### src/rtl/fifo_mem_ctrl.sv
// fifo_mem_ctrl: pointer/status controller that runs an external dual-port
// RAM as a circular buffer. No data passes through this block; it only
// produces RAM addresses/enables, a read-valid strobe and FIFO status.
module fifo_mem_ctrl #(
  parameter int ADDR_WIDTH = 4,
  parameter int AF_LEVEL   = 14,
  parameter int AE_LEVEL   = 2
) (
  input  logic                  clk,
  input  logic                  rst_n,
  input  logic                  wr_req,
  input  logic                  rd_req,
  input  logic                  flush,
  output logic [ADDR_WIDTH-1:0] mem_addr_write,
  output logic                  mem_enable_write,
  output logic [ADDR_WIDTH-1:0] mem_addr_read,
  output logic                  mem_enable_read,
  output logic                  rd_valid,
  output logic                  full,
  output logic                  empty,
  output logic                  almost_full,
  output logic                  almost_empty,
  output logic [ADDR_WIDTH:0]   count,
  output logic                  overflow,
  output logic                  underflow
);

  localparam logic [ADDR_WIDTH:0] PTR_ONE = (ADDR_WIDTH+1)'(1);
  localparam logic [ADDR_WIDTH:0] AF_THR  = (ADDR_WIDTH+1)'(AF_LEVEL);
  localparam logic [ADDR_WIDTH:0] AE_THR  = (ADDR_WIDTH+1)'(AE_LEVEL);

  // Pointers carry one extra wrap bit above the RAM address bits so that
  // full and empty can be told apart when the address bits match.
  logic [ADDR_WIDTH:0] wr_ptr_reg;
  logic [ADDR_WIDTH:0] rd_ptr_reg;
  logic                rd_valid_reg;
  logic                overflow_reg;
  logic                underflow_reg;

  logic wr_acc;
  logic rd_acc;

  // Status is derived purely from the registered pointers.
  assign full  = (wr_ptr_reg[ADDR_WIDTH-1:0] == rd_ptr_reg[ADDR_WIDTH-1:0]) &&
                 (wr_ptr_reg[ADDR_WIDTH] != rd_ptr_reg[ADDR_WIDTH]);
  assign empty = (wr_ptr_reg == rd_ptr_reg);
  assign count = wr_ptr_reg - rd_ptr_reg;

  assign almost_full  = (count >= AF_THR);
  assign almost_empty = (count <= AE_THR);

  // Flush wins over both requests; no fall-through on empty and no
  // write-through-read on full, since status comes from the current pointers.
  assign wr_acc = wr_req & ~full  & ~flush;
  assign rd_acc = rd_req & ~empty & ~flush;

  // Enables are forced low while reset is held so the RAM is never touched.
  assign mem_enable_write = wr_acc & rst_n;
  assign mem_enable_read  = rd_acc & rst_n;
  assign mem_addr_write   = wr_ptr_reg[ADDR_WIDTH-1:0];
  assign mem_addr_read    = rd_ptr_reg[ADDR_WIDTH-1:0];

  assign rd_valid  = rd_valid_reg;
  assign overflow  = overflow_reg;
  assign underflow = underflow_reg;

  // Pointer advance, read-valid pipeline stage and error pulses.
  always_ff @(posedge clk or negedge rst_n) begin
    if (!rst_n) begin
      wr_ptr_reg    <= '0;
      rd_ptr_reg    <= '0;
      rd_valid_reg  <= 1'b0;
      overflow_reg  <= 1'b0;
      underflow_reg <= 1'b0;
    end else begin
      overflow_reg  <= wr_req & full  & ~flush;
      underflow_reg <= rd_req & empty & ~flush;
      if (flush) begin
        wr_ptr_reg   <= '0;
        rd_ptr_reg   <= '0;
        rd_valid_reg <= 1'b0;
      end else begin
        if (wr_acc) begin
          wr_ptr_reg <= wr_ptr_reg + PTR_ONE;
        end
        if (rd_acc) begin
          rd_ptr_reg <= rd_ptr_reg + PTR_ONE;
        end
        rd_valid_reg <= rd_acc;
      end
    end
  end

endmodule

### config.mk
export PLATFORM = asap7
export DESIGN_NAME = fifo_mem_ctrl
export DESIGN_NICKNAME = d
export VERILOG_FILES = /design/src/rtl/fifo_mem_ctrl.sv
export SDC_FILE = /design/constraint.sdc
export NUM_CORES = 1
export LEC_CHECK = 0
export ABC_CLOCK_PERIOD_IN_PS = 186
export BUFFER_PORTS_ARGS = -buffer_cell BUFx2_ASAP7_75t_R
export CORE_MARGIN = 1
export CORE_UTILIZATION = 48
export CORNER = BC
export DETAILED_ROUTE_END_ITERATION = 10
export GPL_TIMING_DRIVEN = 1
export MAX_ROUTING_LAYER = M5
export PLACE_DENSITY = 0.82
export REMOVE_ABC_BUFFERS = 1
export SLEW_MARGIN = 20
export SYNTH_ARGS = -nofsm -noshare
export SYNTH_HDL_FRONTEND = slang
export SYNTH_SLANG_ARGS = --single-unit
### constraint.sdc
# times in ps, capacitances in fF
create_clock -name clk -period 186 [get_ports clk]
set_input_delay 9.3 -clock clk [delete_from_list [all_inputs] [get_ports clk]]
set_output_delay 9.3 -clock clk [all_outputs]
set_load 2 [all_outputs]
* Word level (Yosys, flattened, before mapping)
Index checks and enable logic that the tools add are counted.
** Word-level totals
- Word-level logic and storage cells :: 34
- Register bits :: 13
- Input port bits :: 5
** Operators by class
- Equal/unequal tests :: 3
- Mux-type cells :: 5
- Reduce and logical (&&, ||, !) cells :: 3
- Bitwise logic cells :: 13
- Magnitude comparators :: 2
- Add/subtract/negate cells :: 3
** Operators by type and width (number)
- 5-bit two-way mux :: 4
- 5-bit by 1-bit adder with 5-bit output (second input constant) :: 2
- 1-bit bitwise AND :: 10
- 5-bit == test :: 1
- 5-bit by 4-bit greater-or-equal comparator with 1-bit output (second input constant) :: 1
- 5-bit by 2-bit less-or-equal comparator with 1-bit output (second input constant) :: 1
- 5-bit subtractor :: 1
- 4-bit == test :: 1
- 2-bit nonzero test :: 2
- 1-bit NOT :: 3
- 1-bit logical AND :: 1
- 1-bit two-way mux :: 1
- 1-bit != test :: 1

* Longest topological paths before layout
Gate-level depths: netlist of the first run.
- Depth in word-level cells :: 7
- Gate-level depth with buffers :: 8
- Mapped depth without buffers :: 7

* Least setup slack after synthesis of the first run
OpenSTA, ideal clock, no wires.
- Path type :: flip-flop to output port
- Start point :: register rd_ptr_reg[0]
- End point :: output port almost_full
- Setup slack :: -26.1 ps
- Arrival time :: 202.8 ps
- Required time :: 176.7 ps
- Path buffers :: 0
- Cell stages (with the launch flop) :: 8
- Cell sequence :: DFFASRHQNx1 -> INVx1 -> NAND2x1 -> FAx1 -> MAJx2 -> MAJx2 -> XNOR2x2 -> AO21x1
** Between the ends
- Longest elaborated chain between the ends :: 2
** RTL lines
- start: declaration :: RTL line 35 : logic [ADDR_WIDTH:0] rd_ptr_reg;
- start signal: assignment :: RTL line 87 : rd_ptr_reg <= rd_ptr_reg + PTR_ONE;
- 5-bit subtractor :: RTL line 47 : assign count = wr_ptr_reg - rd_ptr_reg;
- named net count[4] :: RTL line 23 : output logic [ADDR_WIDTH:0] count,
- 5-bit by 4-bit greater-or-equal comparator with 1-bit output :: RTL line 49 : assign almost_full = (count >= AF_THR);
- end: declaration :: RTL line 21 : output logic almost_full,
The timed path passes the listed nets, and every way through them passes these cells.

* Worst setup path after layout of the first run
- Start point :: register rd_ptr_reg[0]
- End point :: output port almost_full
** Between the ends
- Longest elaborated chain between the ends :: 2
** RTL lines (RTL line)
- 5-bit subtractor :: 47
- 5-bit by 4-bit greater-or-equal comparator with 1-bit output :: 49
No other way between the ends.

==> impl_metrics.csv, run 1 <==
group,metric,value,unit
detailed_routing,routed_wirelength,375,µm
worst_setup_path,critical_path_class,"reg -> out",
final_layout,drive_gt1_share,60.3,%
die,dieArea,56.3,µm²
sta,fmax,4.32,GHz
global_route,grt_pass1_vias,1196,
logic_synthesis,synth_warnings,1,
logic_synthesis,synth-seq-cells,13,
logic_synthesis,ys_seq_area_share,33.9,%
clock_tree,clock_latency,31,ps
detailed_routing,drc,0,
sta,tns,-542,ps
detailed_routing,viasPerCell,5.46,
power,p_per_area,18600,nW/µm²
logic_synthesis,synth_area_leaders,"DFFASRHQNx1 (34%), XNOR2x2 (11%), XOR2x2 (5.5%)",
logic_synthesis,yosysTopAreaCell,"DFFASRHQNx1",
worst_hold_path,min_path_type,"in -> reg",
sta,worst_pin_slew,46.8,ps
die,core_area,29.5,µm²
global_route,gr-total-overflow,0,
power,leakage,14.6,nW
sta,drv_slew,0,
placement,routabilityCongestion,0.486,
clock_tree,cts_tree,"done",
placement,io_buffer_count,26,
die,ios,27,
worst_setup_path,critPathMostFrequentCell,"MAJx2",
clock_tree,cts_made_buffers,3,
placement,dp_cells,198,
sta,relSlewSlack,85.4,%
logic_synthesis,ys_types,32,
logic_synthesis,synth_top_area_share,33.9,%
worst_setup_path,cp_num_buf_inv,2,
clock_tree,clockRootBuffer,"BUFx2",
worst_hold_path,hold_depth,3,
power,ir_drop,11.0,mV
worst_setup_path,slowest_stage,"DFFASRHQNx1",
worst_setup_path,cp_cell_sequence,"INVx1 > NAND2x1 > FAx1 > MAJx2 > MAJx2 > XNOR2x2 > AO21x1 > BUFx3",
die,num_rows,20,
detailed_routing,drt_iter0_markers,25,
final_layout,final_cell_mix,"BUFx3 (36), BUFx2 (25), INVx1 (14)",
worst_setup_path,cp-start-kind,"register",
clock_tree,path_clk_slew,17,ps
clock_tree,cts_htree_levels,1,
final_layout,post-route-util,74.3,%
global_route,grt_max_degree,14,
worst_setup_path,required,177,ps
worst_setup_path,startpoint,"rd_ptr_reg[0]",
worst_setup_path,reg2reg_from,"wr_ptr_reg[0]",
sta,hold_violations,0,
die,die_w,7.50,µm
detailed_routing,avgRoutedWirePerCell,1.71,µm
worst_hold_path,holdPathEnd,"underflow",
worst_hold_path,hold_start,"rd_req",
outcome,violations,"setup timing",
die,start_util,49.4,%
detailed_routing,detail-route-antenna-nets,0,
worst_setup_path,worstSetupEndpointType,"output port",
sta,fin_crit_sh,125,%
outcome,run_status,"finished, violations left",
sta,finClkSkew,2.19,ps
detailed_routing,drt_pass1_iterations,2,
sta,period_minus_slack,232,ps
sta,layout_setup_ws,-45.6,ps
logic_synthesis,synthesis.area,14.5,µm²
worst_setup_path,cp_slowest_stage_delay,45,ps
sta,finalSetupViolCount,21,
worst_setup_path,critPathTopFamily,"adder cells",
worst_setup_path,reg2reg_depth,9,
global_route,grtUsageTotal,10.4,%
worst_setup_path,cp.arrival,222,ps
final_layout,mostFrequentLayoutCell,"BUFx3",
logic_synthesis,syn_inst,108,
logic_synthesis,avgSynthCellArea,0.135,µm²
run,cap_violations,0,
worst_setup_path,path_max_fanout,3,
global_route,grt_pass1_wl,575,µm
final_layout,final_cells,219,
power,power.total,0.407,mW
die,die_h,7.50,µm
final_layout,area_growth,50.6,%
final_layout,antenna_cells,0,
worst_setup_path,reg2reg_slack,-35,ps
detailed_routing,vias,1196,
worst_setup_path,regToRegEndpoint,"rd_ptr_reg[4]",
clock_tree,clock_path_buffers,2,
sta,rsz0062_at_grt,"yes",
final_layout,nets,186,
placement,dp_hpwl,240,µm
clock_tree,cts.sinks,13,
-- metrics by stage --
stage	area, µm²	hold WS [ps]	setup WS [ps]
floorplan	14.0	-7.60	-32.7
global placement	19.2	14.4	-16.9
detailed placement	19.2	14.1	-19.2
CTS	21.3	2.83	-44.7
global route	21.9	4.12	-55.5
finish	21.9	4.31	-45.6
-- kinds of logic after synthesis --
kind of cell,synth area share (%)
AND/OR/NAND/NOR,23.2
buffers and inverters,13.7
XOR/XNOR,19.0
flip-flops,33.9
AO/OA/AOI/OAI,6.72
adder cells (fa/ha/maj),3.21
other,0.301
-- worst reg2reg max path: cells and delay by family (launching register included) --
kind,cells,stage delay [ps]
and+or+nand+nor,3,74
buffers and inverters,4,50
DFF,1,47
xor gates and xnor gates,2,38
-- synth_stat cells (all sizes together) --
cell type and count:
OAI21 2, NOR3 1, XOR2 6, AND5 1, OA211 1, AND2 6, INV 19, OA21 1
MAJ 2, OR3 4, XNOR2 11, AO21 4, AO222 1, AND4 1, OR5 2, OR4 3
AND3 7, TIEHI 1, BUF 13, NAND2 5, NOR2 3, FA 1, DFFASRHQN 13
-- routing by layer --
metal / track usage [%] / wire, µm / vias up
M5: 3.63 / 17 / 0
M7: - / 0 / -
M3: 17.8 / 203 / 90
M4: 1.31 / 29 / 22
M6: - / 0 / 0
M1: - / - / 457
M2: 15.7 / 124 / 627
-- cell type report --
type | instances | area, µm²
tap | 40 | 1.17
sequential | 13 | 4.93
clock buffer | 4 | 0.292
tie | 13 | 0.569
multi-input combinational | 62 | 7.68
inverter | 19 | 0.962
timing repair buffer | 68 | 6.28
fill | 132 | 7.57
-- power by group --
part / internal (mW) / leakage, nW / switching [mW]
clock network: 0.0286 / 0.174 / 0.0349
logic: 0.155 / 13.1 / 0.113
registers: 0.0714 / 1.33 / 0.00446
total: 0.255 / 14.6 / 0.152
-- how the worst max path moves through the flow --
stage | to | slack, ps | depth (start not counted)
after global routing | almost_full | -56 | 8
after detailed placement | almost_full | -19 | 7
after floorplan | almost_full | -33 | 7
final | almost_full | -46 | 8
after global placement | wr_ptr_reg[4] | -17 | 6
after CTS | almost_full | -45 | 8
-- timing repair --
item | 4_1_cts | 5_1_grt
resized for setup | 19 | 9
setup buffers | 11 | 3
pin swaps | 17 | 4
setup endpoints to repair | 18 | 22
hold buffers | 4 | 0
hold endpoints to repair | 14 | 0
Power figures use the tool's default switching activity.
==> run 2, diff against run 1 <==
Settings changed: CORE_UTILIZATION 48 to 40, PLACE_DENSITY 0.82 to 0.72.
==> impl_metrics.csv, run 2 (synthesis results as in run 1) <==
group,metric,value,unit
outcome,run_status,"finished, violations left",
outcome,violations,"setup timing",
worst_setup_path,path_max_fanout,3,
placement,dp_cells,203,
detailed_routing,drc,0,
worst_setup_path,cp_cell_sequence,"INVx1 > NAND2x1 > FAx1 > MAJx2 > MAJx2 > XNOR2x2 > AO21x1 > BUFx3",
worst_setup_path,cp_num_buf_inv,2,
die,die_h,8.03,µm
detailed_routing,drt_pass1_iterations,2,
detailed_routing,routed_wirelength,312,µm
sta,fin_crit_sh,124,%
clock_tree,cts_tree,"done",
worst_hold_path,min_path_type,"in -> reg",
final_layout,final_cell_mix,"BUFx3 (40), BUFx2 (25), INVx1 (14)",
sta,finalSetupViolCount,21,
worst_setup_path,worstSetupEndpointType,"output port",
detailed_routing,viasPerCell,5.13,
run,cap_violations,0,
sta,holdWs,1.80,ps
sta,rsz0062_at_grt,"yes",
sta,tns,-535,ps
die,die_w,8.03,µm
clock_tree,clockRootBuffer,"BUFx2",
detailed_routing,drt_iter0_markers,36,
global_route,grt_max_degree,14,
worst_setup_path,slowest_stage,"DFFASRHQNx1",
die,start_util,40.8,%
die,core_area,35.6,µm²
global_route,grtUsageTotal,8.06,%
sta,period_minus_slack,230,ps
final_layout,area_growth,48.4,%
worst_setup_path,critPathTopFamily,"adder cells",
placement,dp_hpwl,238,µm
die,dieArea,64.4,µm²
sta,hold_violations,0,
global_route,grt_pass1_vias,1128,
power,ir_drop,4.37,mV
die,ios,27,
clock_tree,clock_latency,31,ps
global_route,gr-total-overflow,0,
final_layout,antenna_cells,0,
sta,layout_setup_ws,-44.1,ps
clock_tree,path_clk_slew,18,ps
clock_tree,cts_made_buffers,3,
placement,routabilityCongestion,0.532,
detailed_routing,detail-route-antenna-nets,0,
worst_setup_path,critical_path_class,"reg -> out",
placement,io_buffer_count,26,
sta,finClkSkew,1.76,ps
worst_setup_path,required,177,ps
worst_setup_path,cp_slowest_stage_delay,44,ps
power,p_per_area,17200,nW/µm²
sta,drv_slew,0,
power,leakage,14.3,nW
final_layout,final_cells,222,
final_layout,post-route-util,60.6,%
die,num_rows,22,
worst_setup_path,cp.arrival,221,ps
power,power.total,0.371,mW
sta,worst_pin_slew,44.2,ps
final_layout,nets,185,
final_layout,mostFrequentLayoutCell,"BUFx3",
clock_tree,cts_htree_levels,1,
sta,relSlewSlack,86.2,%
final_layout,drive_gt1_share,59.6,%
global_route,grt_pass1_wl,507,µm
detailed_routing,vias,1139,
detailed_routing,avgRoutedWirePerCell,1.41,µm
worst_setup_path,critPathMostFrequentCell,"MAJx2",
clock_tree,clock_path_buffers,2,
clock_tree,cts.sinks,13,
sta,fmax,4.35,GHz
worst_setup_path,cp-start-kind,"register",
## run 2: cell types whose count changed in the layout (fill, tap and decap cells not counted)
cell,before,now
BUFx3,36,40
NOR2x1,1,2
BUFx6f,11,6
INVx2,3,2
INVx3,0,1
NOR2x2,2,1
## run 2: through the flow
step,instance area (µm²),setup WS [ps]
2_1_floorplan,14.0,-32.7
3_3_place_gp,19.4,-19.3
3_5_place_dp,19.4,-20.4
4_1_cts,21.2,-45.1
5_1_grt,21.6,-51.6
6_report,21.6,-44.1
## run 2: layout make-up
type	count	area, µm²
Clock buffer	4	0.292
Fill cell	175	14.0
Inverter	19	0.977
Multi-Input combinational cell	62	7.63
Sequential cell	13	4.93
Tap cell	44	1.28
Tie cell	13	0.569
Timing Repair Buffer	67	5.90
## run 2: metal layers
metal / vias up / global-route usage (%) / wire length, µm
M1: 456 / - / -
M2: 605 / 11.5 / 109
M3: 55 / 13.6 / 168
M4: 23 / 1.83 / 16
M5: 0 / 3.11 / 17
M6: 0 / - / 0
M7: - / - / 0
## run 2: repair_timing
item	CTS	global route
resized for setup	19	4
pin swaps	19	7
endpoints found under the setup margin	18	22
hold buffers	3	1
endpoints found under the hold margin	14	1
setup buffers	8	3
## run 2: power by group
part           internal (mW)  switching, mW
logic                  0.130          0.102
registers             0.0714        0.00433
clock network         0.0286         0.0357
total                  0.230          0.142
## run 2: worst min-delay path: cells and delay by family
| kind | cells | cell delay (ps) |
|---|---|---|
| buffers and inverters | 1 | 12 |
| AND/OR/NAND/NOR | 2 | 24 |
## run 2: worst paths after layout
check	slack [ps]	endpoint	start	cells after the start
worst max-delay path	-44	almost_full	rd_ptr_reg[0]	8
worst min-delay path	2	underflow	rd_req	3
worst max register to register	-37	wr_ptr_reg[4]	wr_ptr_reg[0]	8
worst min register to register	61	rd_ptr_reg[0]	rd_ptr_reg[0]	2
max in group asynchronous	167	rd_ptr_reg[0]	rst_n	3
min in group asynchronous	7	wr_ptr_reg[2]	rst_n	3
==> run 3, diff against run 2 <==
Settings changed: ABC_CLOCK_PERIOD_IN_PS 186 to 260, CORE_MARGIN 1 to 2, PLACE_DENSITY 0.72 to 0.7.
Clock period 186 ps to 260 ps, I/O delays scaled along.
==> impl_metrics.csv, run 3 (synthesis results as in run 1) <==
group,metric,value,unit
outcome,run_status,"finished, final reports clean",
final_layout,area_growth,26.1,%
clock_tree,path_clk_slew,18,ps
worst_setup_path,path_max_fanout,4,
final_layout,final_cells,190,
final_layout,mostFrequentLayoutCell,"BUFx2",
worst_setup_path,cp_cell_sequence,"INVx1 > NAND2x1 > FAx1 > MAJx2 > MAJx2 > XNOR2x2 > AO21x1 > BUFx2",
power,intPower,0.132,mW
worst_setup_path,required,247,ps
clock_tree,cts_made_buffers,3,
global_route,grt_max_degree,14,
die,core_area,33.7,µm²
die,num_rows,21,
power,leakage,10.3,nW
sta,period_minus_slack,251,ps
clock_tree,clock_latency,31,ps
power,p_per_area,12200,nW/µm²
clock_tree,cts.sinks,13,
sta,fin_crit_sh,96.6,%
worst_setup_path,startpoint,"rd_ptr_reg[0]",
worst_hold_path,hold_start,"wr_req",
power,power_frac_seq,24.2,%
detailed_routing,drt_pass1_iterations,2,
worst_setup_path,critPathTopFamily,"adder cells",
sta,worst_pin_slew,65.0,ps
sta,holdWs,2.75,ps
run,cap_violations,0,
worst_setup_path,cp-start-kind,"register",
detailed_routing,vias,1022,
clock_tree,clock_path_buffers,2,
die,die_h,10.0,µm
sta,relSlewSlack,79.7,%
detailed_routing,wl_m3,139,µm
power,power.total,0.223,mW
power,power_frac_clock,20.2,%
worst_setup_path,cp_num_buf_inv,2,
clock_tree,clockRootBuffer,"BUFx2",
detailed_routing,drc,0,
placement,placedInstanceArea,17.4,µm²
sta,rsz0062_at_grt,"no",
sta,tns,0,ps
worst_setup_path,cp.arrival,238,ps
sta,finalSetupViolCount,0,
final_layout,drive_gt1_share,49.3,%
worst_hold_path,min_path_type,"in -> reg",
detailed_routing,wl_m2,101,µm
sta,finClkSkew,1.91,ps
clock_tree,cts_tree,"done",
final_layout,antenna_cells,0,
power,p_sw_share,40.9,%
global_route,grt_pass1_vias,1015,
sta,fmax,3.98,GHz
detailed_routing,routed_wirelength,291,µm
die,ios,27,
sta,drv_slew,0,
die,start_util,43.2,%
worst_setup_path,critical_path_class,"reg -> out",
worst_setup_path,reg2reg_from,"rd_ptr_reg[1]",
power,ir_drop,2.80,mV
detailed_routing,detail-route-antenna-nets,0,
power,power_frac_comb,55.6,%
final_layout,stdcell_area,18.3,µm²
global_route,gr-total-overflow,0,
detailed_routing,route.m4.wl,27,µm
die,die_w,10.0,µm
detailed_routing,avgRoutedWirePerCell,1.53,µm
worst_setup_path,worstSetupEndpointType,"output port",
placement,dp_hpwl,234,µm
global_route,grtUsageTotal,4.78,%
power,p_switching,0.0914,mW
placement,dp_cells,178,
final_layout,n_fill_cell,180,
placement,routabilityCongestion,0.558,
die,dieArea,101,µm²
clock_tree,cts_htree_levels,1,
final_layout,final_cell_mix,"BUFx2 (33), INVx1 (16), DFFASRHQNx1 (13), TIEHIx1 (13), XNOR2x2 (10)",
global_route,grt_pass1_wl,475,µm
worst_setup_path,slowest_stage,"DFFASRHQNx1",
placement,io_buffer_count,26,
detailed_routing,drt_iter0_markers,25,
final_layout,nets,155,
detailed_routing,viasPerCell,5.38,
sta,hold_violations,0,
worst_setup_path,cp_slowest_stage_delay,51,ps
worst_setup_path,critPathMostFrequentCell,"MAJx2",
==> run 3: tightest hold or removal path, cell delays in order <==
cell	delay, ps
BUFx2	10
BUFx2	13
AND3x1	11
==> run 3: layout make-up <==
class	count	area (µm²)	area share (%)
Timing Repair Buffer	37	2.81	15.4
Clock buffer	4	0.292	1.59
Tie cell	13	0.569	3.10
Tap cell	42	1.22	6.68
Sequential cell	13	4.93	26.9
Multi-Input combinational cell	62	7.57	41.3
Inverter	19	0.933	5.09
==> run 3: timing repair <==
action                     in CTS  in global routing
hold endpoints to repair       14                  0
gates cloned                    0                  0
gates resized for setup         0                  0
setup buffers                   2                  3
hold buffers                    3                  0
pin swaps                       0                  0
setup endpoints to repair       1                  1
==> run 3: path summary, 6_finish.rpt <==
kind | end | slack, ps | depth (start not counted)
worst max-delay path | almost_full | 9 | 8
worst min-delay path | overflow | 3 | 3
worst max register to register | wr_ptr_reg[4] | 47 | 7
worst min register to register | rd_ptr_reg[0] | 54 | 1
max in group asynchronous | rd_ptr_reg[2] | 236 | 3
min in group asynchronous | wr_ptr_reg[3] | 12 | 3
==> run 3: power groups by stage <==
stage	Combinational (mW)	Clock [mW]	Sequential, mW
2_1_floorplan	0.0806	0	0.0586
3_3_place_gp	0.115	0	0.0581
3_5_place_dp	0.116	0	0.0584
4_1_cts	0.120	0.0459	0.0558
5_1_grt	0.131	0.0478	0.0542
6_report	0.124	0.0451	0.0541
==> run 3: metrics by stage <==
| stage | utilization (%) | setup WS [ps] |
|---|---|---|
| after global routing | 54.4 | 1.72 |
| after global placement | 51.6 | 38.3 |
| final | 54.4 | 8.79 |
| after floorplan | - | 37.6 |
| after CTS | 53.6 | 4.04 |
| after detailed placement | 51.6 | 34.8 |
==> run 3: routing by layer <==
metal	share of wire (%)	vias to the layer above	track usage [%]
M7	0	-	-
M6	0	0	-
M5	7.9	0	2.33
M4	9.3	20	0.769
M3	48	71	7.24
M2	35	536	7.59
M1	-	395	-
